`config.mk`:
```
export PLATFORM = ihp-sg13g2
export DESIGN_NAME = avalon_read_arbiter_flat
export DESIGN_NICKNAME = d
export VERILOG_FILES = /design/src/rtl/avalon_pkg.sv /design/src/rtl/avalon_read_arbiter_if.sv /design/src/rtl/rr_arb2.sv /design/src/rtl/avalon_read_arbiter.sv /design/src/flat_wrapper.sv
export SDC_FILE = /design/constraint.sdc
export NUM_CORES = 1
export LEC_CHECK = 0
export ABC_AREA = 0
export BUFFER_PORTS_ARGS = -buffer_cell sg13g2_buf_4
export CAP_MARGIN = 20
export CORE_MARGIN = 30
export CORE_UTILIZATION = 57
export CTS_BUF_LIST = sg13g2_buf_4 sg13g2_buf_8
export CTS_CLUSTER_SIZE = 7
export DETAILED_ROUTE_END_ITERATION = 10
export PLACE_DENSITY = 0.95
export REMOVE_ABC_BUFFERS = 1
export SLEW_MARGIN = 20
export SYNTH_ARGS = -nofsm -noshare
export SYNTH_HDL_FRONTEND = slang
export SYNTH_HIERARCHICAL = 1
export SYNTH_SLANG_ARGS = --single-unit
```
`constraint.sdc`:
```
create_clock -name clk -period 2.6 [get_ports clk]
set_input_delay 0.13 -clock clk [delete_from_list [all_inputs] [get_ports clk]]
set_output_delay 0.13 -clock clk [all_outputs]
set_load 0.02 [all_outputs]
```
`src/rtl/avalon_pkg.sv`:
```
// Shared definitions for the Avalon-MM master blocks: read FSM states and the
// full-word byte enable.
package avalon_pkg;

    typedef enum logic [1:0] {IDLE, ISSUE, WAIT_DATA} rd_state_t;

    localparam logic [3:0] BE_ALL = 4'b1111;

    function automatic logic [1:0] onehot2(input logic idx);
        return idx ? 2'b10 : 2'b01;
    endfunction

endpackage

```
`src/rtl/avalon_read_arbiter_if.sv`:
```
// Requester-side and Avalon-side signals of the two-way read arbiter.
// The master modport is the arbiter's view; slave is the environment's view.
interface avalon_read_arbiter_if #(
    parameter int ADDR_W = 32,
    parameter int DATA_W = 32
);

    logic [1:0]        req_valid;
    logic [ADDR_W-1:0] req_addr0;
    logic [ADDR_W-1:0] req_addr1;
    logic [1:0]        req_ready;
    logic [1:0]        rsp_valid;
    logic [DATA_W-1:0] rsp_data;

    logic              read;
    logic [ADDR_W-1:0] address;
    logic [3:0]        byteenable;
    logic              waitrequest;
    logic [DATA_W-1:0] readdata;
    logic              readdatavalid;

    modport master (
        input  req_valid, req_addr0, req_addr1,
        input  waitrequest, readdata, readdatavalid,
        output req_ready, rsp_valid, rsp_data,
        output read, address, byteenable
    );

    modport slave (
        output req_valid, req_addr0, req_addr1,
        output waitrequest, readdata, readdatavalid,
        input  req_ready, rsp_valid, rsp_data,
        input  read, address, byteenable
    );

endinterface

```
`src/rtl/rr_arb2.sv`:
```
// Two-way round-robin grant decision. A lone requester always wins; when both
// ask, prio names the winner.
module rr_arb2 (
    input  logic [1:0] req,
    input  logic       prio,
    output logic       gnt,
    output logic       any
);

    assign any = |req;
    assign gnt = (req == 2'b11) ? prio : req[1];

endmodule

```
`src/rtl/avalon_read_arbiter.sv`:
```
// Shares one Avalon-MM read master between two requesters, one read in flight
// at a time, round-robin on contention. All outputs are registered.
module avalon_read_arbiter
    import avalon_pkg::*;
#(
    parameter int ADDR_W = 32,
    parameter int DATA_W = 32
) (
    input  logic                  clk,
    input  logic                  reset_n,
    avalon_read_arbiter_if.master bus,
    output logic                  busy
);

    rd_state_t state;
    logic      gnt;
    logic      prio;
    logic      arb_gnt;
    logic      arb_any;

    rr_arb2 u_arb (
        .req  (bus.req_valid),
        .prio (prio),
        .gnt  (arb_gnt),
        .any  (arb_any)
    );

    // Completion can happen in ISSUE (zero-latency slave) or WAIT_DATA; both
    // hand the word back and pass priority to the other requester.
    always_ff @(posedge clk or negedge reset_n) begin
        if (!reset_n) begin
            state          <= IDLE;
            gnt            <= 1'b0;
            prio           <= 1'b0;
            busy           <= 1'b0;
            bus.read       <= 1'b0;
            bus.byteenable <= 4'b0000;
            bus.address    <= {ADDR_W{1'b0}};
            bus.req_ready  <= 2'b00;
            bus.rsp_valid  <= 2'b00;
            bus.rsp_data   <= {DATA_W{1'b0}};
        end else begin
            bus.req_ready <= 2'b00;
            bus.rsp_valid <= 2'b00;
            unique case (state)
                IDLE: begin
                    if (arb_any) begin
                        gnt            <= arb_gnt;
                        bus.address    <= arb_gnt ? bus.req_addr1 : bus.req_addr0;
                        bus.req_ready  <= onehot2(arb_gnt);
                        bus.read       <= 1'b1;
                        bus.byteenable <= BE_ALL;
                        busy           <= 1'b1;
                        state          <= ISSUE;
                    end
                end
                ISSUE: begin
                    if (!bus.waitrequest) begin
                        bus.read       <= 1'b0;
                        bus.byteenable <= 4'b0000;
                        if (bus.readdatavalid) begin
                            bus.rsp_data  <= bus.readdata;
                            bus.rsp_valid <= onehot2(gnt);
                            prio          <= ~gnt;
                            busy          <= 1'b0;
                            state         <= IDLE;
                        end else begin
                            state <= WAIT_DATA;
                        end
                    end
                end
                WAIT_DATA: begin
                    if (bus.readdatavalid) begin
                        bus.rsp_data  <= bus.readdata;
                        bus.rsp_valid <= onehot2(gnt);
                        prio          <= ~gnt;
                        busy          <= 1'b0;
                        state         <= IDLE;
                    end
                end
                default: begin
                    state <= IDLE;
                end
            endcase
        end
    end

endmodule

```
`src/flat_wrapper.sv`:
```
// flat-port wrapper written by rule: the top's interface ports become plain ports
module avalon_read_arbiter_flat import avalon_pkg::*;
#(
    parameter int ADDR_W = 32,
    parameter int DATA_W = 32
)
  (clk, reset_n, busy, bus_req_valid, bus_req_addr0, bus_req_addr1, bus_waitrequest, bus_readdata, bus_readdatavalid, bus_req_ready, bus_rsp_valid, bus_rsp_data, bus_read, bus_address, bus_byteenable);
  avalon_read_arbiter_if #(.ADDR_W(ADDR_W), .DATA_W(DATA_W)) bus_i ();
  input  logic clk;
  input  logic reset_n;
  output logic busy;
  input wire logic [$bits(bus_i.req_valid)-1:0] bus_req_valid;
  input wire logic [$bits(bus_i.req_addr0)-1:0] bus_req_addr0;
  input wire logic [$bits(bus_i.req_addr1)-1:0] bus_req_addr1;
  input wire logic [$bits(bus_i.waitrequest)-1:0] bus_waitrequest;
  input wire logic [$bits(bus_i.readdata)-1:0] bus_readdata;
  input wire logic [$bits(bus_i.readdatavalid)-1:0] bus_readdatavalid;
  output wire logic [$bits(bus_i.req_ready)-1:0] bus_req_ready;
  output wire logic [$bits(bus_i.rsp_valid)-1:0] bus_rsp_valid;
  output wire logic [$bits(bus_i.rsp_data)-1:0] bus_rsp_data;
  output wire logic [$bits(bus_i.read)-1:0] bus_read;
  output wire logic [$bits(bus_i.address)-1:0] bus_address;
  output wire logic [$bits(bus_i.byteenable)-1:0] bus_byteenable;
  assign bus_i.req_valid = bus_req_valid;
  assign bus_i.req_addr0 = bus_req_addr0;
  assign bus_i.req_addr1 = bus_req_addr1;
  assign bus_i.waitrequest = bus_waitrequest;
  assign bus_i.readdata = bus_readdata;
  assign bus_i.readdatavalid = bus_readdatavalid;
  assign bus_req_ready = bus_i.req_ready;
  assign bus_rsp_valid = bus_i.rsp_valid;
  assign bus_rsp_data = bus_i.rsp_data;
  assign bus_read = bus_i.read;
  assign bus_address = bus_i.address;
  assign bus_byteenable = bus_i.byteenable;
  avalon_read_arbiter #(.ADDR_W(ADDR_W), .DATA_W(DATA_W)) u_core (.clk(clk), .reset_n(reset_n), .bus(bus_i), .busy(busy));
endmodule
```
# Word level (Yosys, flattened, before mapping)
# Cells that the tools add are included.
# classes
bitwise_logic	1
eq_ne	6
reduce_logical	10
mux	29
# ops
operator	count
two-way mux 32 bit	3
case mux 32 bit (2 select lines)	1
two-way mux 2 bit	10
AND reduction 3 bit	3
two-way mux 4 bit	2
case mux 4 bit (2 select lines)	1
two-way mux 1 bit	7
case mux 2 bit (3 select lines)	1
== test 2 bit, second input constant	2
!= test 2 bit, second input constant	2
case mux 1 bit (2 select lines)	2
case mux 2 bit (2 select lines)	1
AND reduction 2 bit	2
nonzero test 2 bit	2
case mux 1 bit (3 select lines)	1
nonzero test 3 bit	1
== test 2 x 1 -> 1 bit, second input constant	1
logical NOT 2 bit	1
!= test 2 x 1 -> 1 bit, second input constant	1
OR reduction 2 bit	1
NOT 1 bit	1
# word_totals
reg_bits	78
out_inout_bits	74

# Longest topological paths before layout
# Gate-level depths: netlist (run 1).
# logic_depth
ltp_word	5
ltp_mapped	6
depth_no_buf	4

# Hierarchy
# The synthesis (run 1) kept the hierarchy.
# modules_own_cells
module	cells_each	instances	area_each_um2
avalon_read_arbiter	428	1	8114.0
rr_arb2	3	1	27.2

# Least setup slack after synthesis (run 1)
# No wires, ideal clock.
# synth_timing
path_kind	flip-flop to flip-flop
start	reg u_core.prio
end	reg u_core/bus.address[0] (netlist name)
setup_ps	122
t_arrival_ps	827
n_path_buf	2
setup_slack_ps	1651
period_less_slack_ps	949
stages_incl_launch_ff	7
t_required_ps	2478
cell_sequence	dfrbpq_1 nand2b_1 and2_1 buf_8 buf_2 mux2_1 mux2_1
# synth_via
elab_chain_cells	2
# synth_rtl
item	line_no	rtl
from (decl)	avalon_read_arbiter.sv:17	logic prio;
from (signal assigned)	avalon_read_arbiter.sv:64	prio <= ~gnt;
from (signal assigned)	avalon_read_arbiter.sv:76	prio <= ~gnt;
two-way mux 1 bit	rr_arb2.sv:11	assign gnt = (req == 2'b11) ? prio : req[1];
named net u_core.arb_gnt	avalon_read_arbiter.sv:18	logic arb_gnt;
two-way mux 32 bit	avalon_read_arbiter.sv:49	bus.address <= arb_gnt ? bus.req_addr1 : bus.req_addr0;
# The timed path passes the listed nets, and every way through them passes these cells.
# A chain may end at the register's enable or synchronous reset.

# Worst setup path after layout (run 1)
# layout_timing
start	reg u_core.state[1]
end	reg u_core/bus.rsp_data[8] (netlist name)
# layout_via
elab_chain_cells	3
word_cells_on_any_way	6
# layout_rtl
item	line_no	rtl
from (decl)	avalon_read_arbiter.sv:15	rd_state_t state;
from (signal assigned)	avalon_read_arbiter.sv:32	state <= IDLE;
from (signal assigned)	avalon_read_arbiter.sv:54	state <= ISSUE;
from (signal assigned)	avalon_read_arbiter.sv:66	state <= IDLE;
== test 2 x 1 -> 1 bit or == test 2 bit (tied branches)	avalon_read_arbiter.sv:45	unique case (state)
!= test 2 bit (no line) or nonzero test 2 bit (tied branches)	--	
AND reduction 2 bit (no line)	--	
# Parallel ways exist; a longest one is shown, timed or not.

==> results of run 1 <==
==> per-layer routing <==
| metal | up-vias | GRT usage | share of wire |
|---|---|---|---|
| Metal1 | 1971 | - | - |
| Metal2 | 1757 | 0.201 | 0.45 |
| Metal3 | 125 | 0.163 | 0.52 |
| Metal4 | 0 | 0.000282 | 0.029 |
| Metal5 | - | 0 | 0 |
==> cells by family after synthesis <==
kind of cell,synth area share
AND/OR/NAND/NOR,0.121
multiplexers,0.218
flip-flops,0.445
buffers and inverters,0.115
AO/OA/AOI/OAI,0.101
==> critical path, cell delays in order (launching register included) <==
cell	delay [ps]
dfrbpq_1	250
nor2b_2	220
buf_1	200
buf_1	210
buf_1	210
a221oi_1	120
o21ai_1	70
==> registers in the layout, indices dropped and copies added, names as in the netlist <==
name and count:
u_core/bus.rsp_data 32, u_core/prio 1, u_core/gnt 1, u_core/bus.address 32, u_core/busy 1, u_core/bus.req_ready 2, u_core/bus.byteenable 1, u_core/bus.rsp_valid 2
u_core/state 2
==> per-stage QoR <==
stage               setup slack, ps  std cells  total power, W
finish                         1190        648         0.00566
global placement               1300        623         0.00478
CTS                            1190        648         0.00570
floorplan                      1310        393         0.00374
global route                   1040        648         0.00592
detailed placement             1200        623         0.00491
==> repair_timing <==
action / in CTS / in global routing
hold endpoints to repair: 4 / 0
setup buffers: 0 / 0
hold buffers: 2 / 0
==> path summary, 6_finish.rpt <==
path	depth (start not counted)	end
setup / recovery	6	u_core/bus.rsp_data[8]
hold / removal	4	u_core/bus.rsp_data[18]
setup reg to reg	6	u_core/bus.rsp_data[8]
hold reg to reg	1	u_core/bus.rsp_valid[0]
max in group asynchronous	5	u_core/bus.rsp_data[29]
min in group asynchronous	2	u_core/prio
==> Yosys cell counts, drive strengths merged <==
cell | count | area, µm²
nor2 | 6 | 50.8
a22oi | 1 | 10.8
inv | 36 | 209
and2 | 36 | 328
mux2 | 98 | 1780
nand2 | 34 | 247
a221oi | 32 | 464
o21ai | 34 | 308
dfrbpq | 74 | 3630
nor2b | 35 | 325
nand3b | 1 | 12.7
or2 | 1 | 9.07
nand2b | 1 | 9.07
a21oi | 4 | 36.3
buf | 38 | 728
==> power by group <==
group	switching, W	internal (W)
clock	0.000308	0.000470
sequential	0.000301	0.00228
combinational	0.00107	0.00123
total	0.00168	0.00398
==> final cells by class <==
type | count | area share
flip-flops and latches | 74 | 0.335
multi-input cells | 283 | 0.331
repair buffers | 232 | 0.275
clock buffers | 17 | 0.0363
inverters | 36 | 0.0193
clock inverters | 6 | 0.00302
==> flow_summary.ini, run 1 <==
[status]
status = complete, but fails checks
violations = max-fanout violations

[routing]
drc = 0
dr_total_vias = 3853
wl_um = 21500
routed_via_density = 5.95
wl_metal4_um = 629
drt_iter0_drc = 247
wl_metal3_um = 11200
dr.pass1.iters = 4
wl_per_cell_um = 33.2
ant_nets = 0
metal2_length_um = 9670

[min_path]
worstHoldStart = bus_readdata[18]
hp-class = in -> reg

[sta]
hold_viol = 0
slew_headroom = 0.902
drv_fanout = 1
rsz0062_at_grt = false
tightest_slew_ps = 247
period_needed_ps = 1410
fmax_ghz = 0.708
min_period_over_period = 0.543
setup_tns_ps = 0
slew_violations = 0
hold_ws_ps = 63.6
setup_viol = 0
skew_ps = 3.15

[floorplanning]
num_rows = 31
initial_core_util = 0.584
core-area_mm2 = 0.0139
n_tap_cell = 0
die_x_um = 180
dieArea_mm2 = 0.0322
die_h_um = 180
ios = 176

[power_and_ir_drop]
power.leakage_nw = 308
ir_drop_uv = 7920
powerDensity_mw_per_mm2 = 524

[finish]
fillCellCount = 518
drive_above_1_share = 0.306
diodes = 0
design_area_mm2 = 0.0108
post-route-util = 0.775
syn2layout_area_growth_pct = 32.8
final_common_cell = buf_4
multi_input_area_mm2 = 0.00358
final_cell_mix = buf_4 (176), mux2_1 (98), dfrbpq_1 (74)
regArea_mm2 = 0.00363
nNetsFinal = 746

[grt]
grt_pass1_wl_um = 31700
grt_max_degree = 17
antenna_found_initial = 0
grt_pass1_vias = 4052
track_usage = 0.0903
grt-ovfl-total = 0

[placement]
placed_area_mm2 = 0.0104
hpwl_um = 18300
io_buffers = 175
routabilityCongestion = 0.647

[worst_setup_path]
crit_arrival_ps = 1610
start_kind = register
cp.required_ps = 2800
end_kind = register
cp-startpoint = u_core/state[1]
rrSetupSlack_ps = 1190
crit_type = reg -> reg
critPathMaxFanout = 8
r2r-start = u_core/state[1]

[clock_tree]
clkTransAtPathRegs_ps = 40
cts-root-buf = buf_4
cts_buffer_depth = 2
insertion_delay_ps = 330
cts_tree = built
cts_resized = 0
cts_buffers = 17
clkSinkCount = 74
cts_max_level = 4

[logic_synthesis]
ys_types = 23
ys_ff_latch = 74
syn_area_per_cell_um2 = 18.9
synth_area_mm2 = 0.00814
ys_seq_area_frac = 0.445
ys.warnings.count = 5
synth_cells = 431

[job]
maxCapViolCount = 0
Note: power is estimated with default switching activity, not from simulation.
==> run 2: changes to the inputs <==
ABC_AREA = 1   (was 0)
CORE_UTILIZATION = 48   (was 57)
PLACE_DENSITY = 0.91   (was 0.95)
clock period = 1.4 ns   (was 2.6 ns; I/O delays follow)
==> run 2 against run 1 <==
  * The flow still finishes with violations (max-fanout violations)
  * Core utilization grew 10 points
  * Fmax grew 5.4%
  * Clock skew is essentially flat
  * Critical endpoint is now u_core/bus.address[29]
==> flow_summary.ini, run 2 <==
[worst_setup_path]
rrSetupSlack_ps = 60
timing.rr.end = u_core/bus.address[29]
critPathCapture = u_core/bus.address[29]
start_kind = register
critPathMaxFanout = 8
crit_type = reg -> reg
path_cells = inv_2, a21oi_2, dlygate4sd3_1, nor2_2, buf_8, buf_2, nand2_1, nand3_1
cp-startpoint = u_core/prio
cp.required_ps = 1610
slowest_delay_ps = 400
end_kind = register
cp_slowest_cell = dlygate4sd3_1
reg2reg_depth = 8
crit_arrival_ps = 1550
r2r-start = u_core/prio

[finish]
syn2layout_area_growth_pct = 80.8
nNetsFinal = 766
final_cells = 668
diodes = 0
final_cell_mix = buf_4 (177), nand2_1 (126), dlygate4sd3_1 (101)
drive_above_1_share = 0.325
reg_top3 = u_core/bus.address x32, u_core/bus.rsp_data x32
final_common_cell = buf_4

[grt]
antenna_found_initial = 0
grt-ovfl-total = 0
grt_pass1_wl_um = 33800
track_usage = 0.109
grt_pass1_vias = 3978
grt_max_degree = 17

[sta]
skew_ps = 3.49
min_period_over_period = 0.958
setup_tns_ps = 0
period_needed_ps = 1340
hold_viol = 0
drv_fanout = 1
tightest_slew_ps = 240
slew_headroom = 0.904
fmax_ghz = 0.746
slew_violations = 0
setup_viol = 0

[status]
status = complete, but fails checks
violations = max-fanout violations

[floorplanning]
dieArea_mm2 = 0.0291
ios = 176
die_x_um = 170
initial_core_util = 0.486
die_h_um = 170
core-area_mm2 = 0.0120
n_tap_cell = 0
num_rows = 29

[routing]
routed_via_density = 5.76
ant_nets = 0
drc = 0
wl_per_cell_um = 34.8
dr_total_vias = 3846
drt_iter0_drc = 269
dr.pass1.iters = 5
wl_um = 23200

[logic_synthesis]
synth-simple-area-share = 0.235
synth_top_area_frac = 0.619
yosys.cell_count.top_type = nand2_1
synth_common_cells = nand2_1 (126), dfrbpq_1 (74), inv_1 (37)
synth_area_mm2 = 0.00586
ys_ff_latch = 74
netlist_top_cells_area = dfrbpq_1 (62%), nand2_1 (16%), o21ai_1 (5.1%)
synthMuxAreaShare = 0
synth_cells = 350
syn_area_per_cell_um2 = 16.7
synth_comb_area_leader = simple AND/OR/NAND/NOR gates
synth_compound_area_frac = 0.0604
synth_xor_area_frac = 0.00248
ys_types = 22
ys_seq_area_frac = 0.619
yosys.area.top_type = dfrbpq_1
ys.warnings.count = 5
ys.flop_type = dfrbpq_1

[power_and_ir_drop]
powerDensity_mw_per_mm2 = 944
power.leakage_nw = 237
ir_drop_uv = 14300

[placement]
io_buffers = 175
dp_cells = 544
routabilityCongestion = 0.602
hpwl_um = 15200

[clock_tree]
cts_buffer_depth = 2
insertion_delay_ps = 330
cts_tree = built
cts_max_level = 4
cts_buffers = 17
cts-root-buf = buf_4
clkTransAtPathRegs_ps = 30
clkSinkCount = 74
cts_setup_buffers = 0

[min_path]
hp-class = in -> reg

[job]
maxCapViolCount = 0
[run 2: kinds of logic (layout without fill, tap and decap cells)]
logic type      after synthesis  after routing
compound gates               38             38
simple gates                175            175
buf+inv                      62            380
flops                        74             74
xor+xnor                      1              1
[run 2: worst max-delay path: cells and delay by family, from the launching register on]
| kind | cells | cell delay (ps) |
|---|---|---|
| buffers and inverters | 4 | 690 |
| AND/OR/NAND/NOR | 3 | 290 |
| flip-flops | 1 | 190 |
| AO/OA/AOI/OAI | 1 | 60 |
[run 2: layout make-up]
type                            instances  area (µm²)
Fill cell                             292        1450
Multi-Input combinational cell        214        1750
Sequential cell                        74        3630
Timing Repair Buffer                  318        4580
Clock inverter                          6        32.7
Clock buffer                           17         392
Inverter                               39         220
[run 2: how the worst min path moves through the flow]
| stage | from | endpoint | depth (start not counted) |
|---|---|---|---|
| after floorplan | bus_readdatavalid | u_core/state[1] | 1 |
| after global placement | bus_readdatavalid | u_core/state[1] | 2 |
| after detailed placement | bus_readdatavalid | u_core/state[1] | 2 |
| after CTS | bus_req_valid[1] | u_core/bus.byteenable[2] | 5 |
| after global routing | bus_req_valid[1] | u_core/bus.req_ready[1] | 5 |
| final | bus_req_valid[1] | u_core/bus.req_ready[1] | 5 |
[run 2: metal layers]
metal   vias to the layer above  wire length [µm]  global-route usage
Metal4                        0               965             0.00264
Metal5                        -                 0                   0
Metal3                      170             10100               0.165
Metal2                     1894             12200               0.283
Metal1                     1782                 -                   -
[run 2: power breakdown]
| group | switching [W] | internal (W) |
|---|---|---|
| Sequential | 0.000422 | 0.00427 |
| Clock | 0.000582 | 0.000873 |
| Combinational | 0.00210 | 0.00176 |
[run 2: what timing repair did]
action / in CTS / in global routing
gates resized for setup: 0 / 3
endpoints found under the hold margin: 70 / 0
hold buffers: 101 / 0
endpoints found under the setup margin: 0 / 23
[run 2: per-stage QoR]
step	utilization	area [µm²]	hold slack [ps]	total power (W)	setup WS (ps)
floorplan	-	5590	129	0.00610	-674
global placement	0.705	8490	221	0.00798	295
detailed placement	0.706	8500	217	0.00815	81.5
CTS	0.878	10600	90.4	0.00981	40.2
global route	0.879	10600	94.7	0.0104	-5.59
finish	0.879	10600	101	0.0100	59.4
==> run 3: changes to the inputs <==
GPL_TIMING_DRIVEN = 0   (was not set)
==> run 3 against run 2 <==
  * The flow still finishes with violations (max-fanout violations)
  * Clock-buffer cell count stayed put
  * Sequential share of layout area grew 0.19 points
  * Cell count is 0.15% higher
  * Power increased by 1.0%
  * Clock skew about the same
  * Core utilization shrank 0.50 points
  * Hold slack worse by 8.1 ps
  * Register-to-register slack is essentially flat
  * Critical endpoint is now u_core/bus.rsp_data[10]
  * Via count is 1.3% higher
==> flow_summary.ini, run 3 (synthesis results as in run 2) <==
[grt]
grt_max_degree = 17
grt-ovfl-total = 0
grt_pass1_wl_um = 34500
track_usage = 0.112
antenna_found_initial = 0
grt_pass1_vias = 4021

[sta]
setup_viol = 0
hold_viol = 0
period_needed_ps = 1340
fmax_ghz = 0.744
setup_tns_ps = 0
skew_ps = 3.44
slew_violations = 0
slew_headroom = 0.896
drv_fanout = 1
min_period_over_period = 0.960
tightest_slew_ps = 260

[floorplanning]
core-area_mm2 = 0.0120
ios = 176
n_tap_cell = 0
num_rows = 29
die_x_um = 170
initial_core_util = 0.486
dieArea_mm2 = 0.0291
die_h_um = 170

[worst_setup_path]
critPathMaxFanout = 8
slowest_delay_ps = 220
cp_slowest_cell = dfrbpq_1
cp.required_ps = 1570
end_kind = register
cp_num_cells = 7
crit_top_cell = buf_1
worst-path-buf-inv = 3
reg2reg_depth = 7
path_cells = nand3b_1, nand3_1, buf_4, buf_1, buf_1, nand2_1, o21ai_1
crit_arrival_ps = 1520
crit_type = reg -> reg
path_delay_family = buffers and inverters
start_kind = register

[status]
violations = max-fanout violations
status = complete, but fails checks

[routing]
ant_nets = 0
wl_um = 24100
dr_total_vias = 3897
routed_via_density = 5.83
drc = 0
dr.pass1.iters = 4
wl_per_cell_um = 36.0
drt_iter0_drc = 308

[clock_tree]
cts_buffer_depth = 2
cts_buffers = 17
clkTransAtPathRegs_ps = 40
clkSinkCount = 74
insertion_delay_ps = 330
cts_max_level = 4
cts_tree = built
cts-root-buf = buf_4

[min_path]
hp-class = in -> reg
worstHoldPathCells = 6

[placement]
hpwl_um = 14700
io_buffers = 175
routabilityCongestion = 0.607

[power_and_ir_drop]
p_total_w = 0.0101
ir_drop_uv = 9770
power.leakage_nw = 231
powerDensity_mw_per_mm2 = 959

[finish]
nNetsFinal = 767
syn2layout_area_growth_pct = 79.8
final_common_cell = buf_4
drive_above_1_share = 0.330
final_cell_mix = buf_4 (179), nand2_1 (126), dlygate4sd3_1 (98)
diodes = 0
reg_top3 = u_core/bus.address x32, u_core/bus.rsp_data x32

[job]
maxCapViolCount = 0
==> run 3: per-layer routing <==
layer	vias up	GRT usage	wire, µm
Metal3	180	0.173	10600
Metal1	1782	-	-
Metal5	-	0	0
Metal2	1935	0.283	12400
Metal4	0	0.00559	1130
==> run 3: power by group <==
part	internal [W]	switching, W
combinational	0.00176	0.00217
sequential	0.00427	0.000421
clock	0.000874	0.000616
==> run 3: final cells by class <==
class | count | area, µm²
clock buffer | 17 | 392
clock inverter | 6 | 32.7
fill | 323 | 1510
inverter | 39 | 220
multi-input combinational | 214 | 1750
sequential | 74 | 3630
timing repair buffer | 319 | 4520
==> run 3: worst register-to-register path: stages (launching register included) <==
cell	delay [ps]
dfrbpq_1	220
nand3b_1	190
nand3_1	90
buf_4	110
buf_1	170
buf_1	210
nand2_1	100
o21ai_1	90
==> run 3: stage by stage <==
| stage | hold WS [ps] | area (µm²) | std cells | utilization | worst slack, ps |
|---|---|---|---|---|---|
| 6_report | 92.8 | 10500 | 669 | 0.874 | 56.6 |
| 5_1_grt | 70.7 | 10500 | 669 | 0.874 | -21.5 |
| 4_1_cts | 63.2 | 10500 | 664 | 0.870 | 4.75 |
| 3_5_place_dp | 216 | 8430 | 543 | 0.700 | -206 |
| 3_3_place_gp | 212 | 8130 | 502 | 0.675 | -1220 |
| 2_1_floorplan | 129 | 5590 | 327 | - | -674 |
==> run 3: what timing repair did <==
item	in CTS	in global routing
pin swaps	0	3
hold buffers	98	0
gates resized for setup	11	5
hold endpoints to repair	66	0
setup endpoints to repair	23	40
setup buffers	0	7
==> run 3: worst paths after layout <==
path	slack, ps	endpoint	startpoint
setup / recovery	60	u_core/bus.rsp_data[10]	u_core/state[1]
hold / removal	90	u_core/bus.address[1]	bus_req_valid[1]
setup reg to reg	60	u_core/bus.rsp_data[10]	u_core/state[1]
hold reg to reg	250	u_core/bus.rsp_valid[0]	u_core/gnt
max in group asynchronous	700	u_core/bus.address[31]	reset_n
min in group asynchronous	300	u_core/bus.rsp_data[29]	reset_n
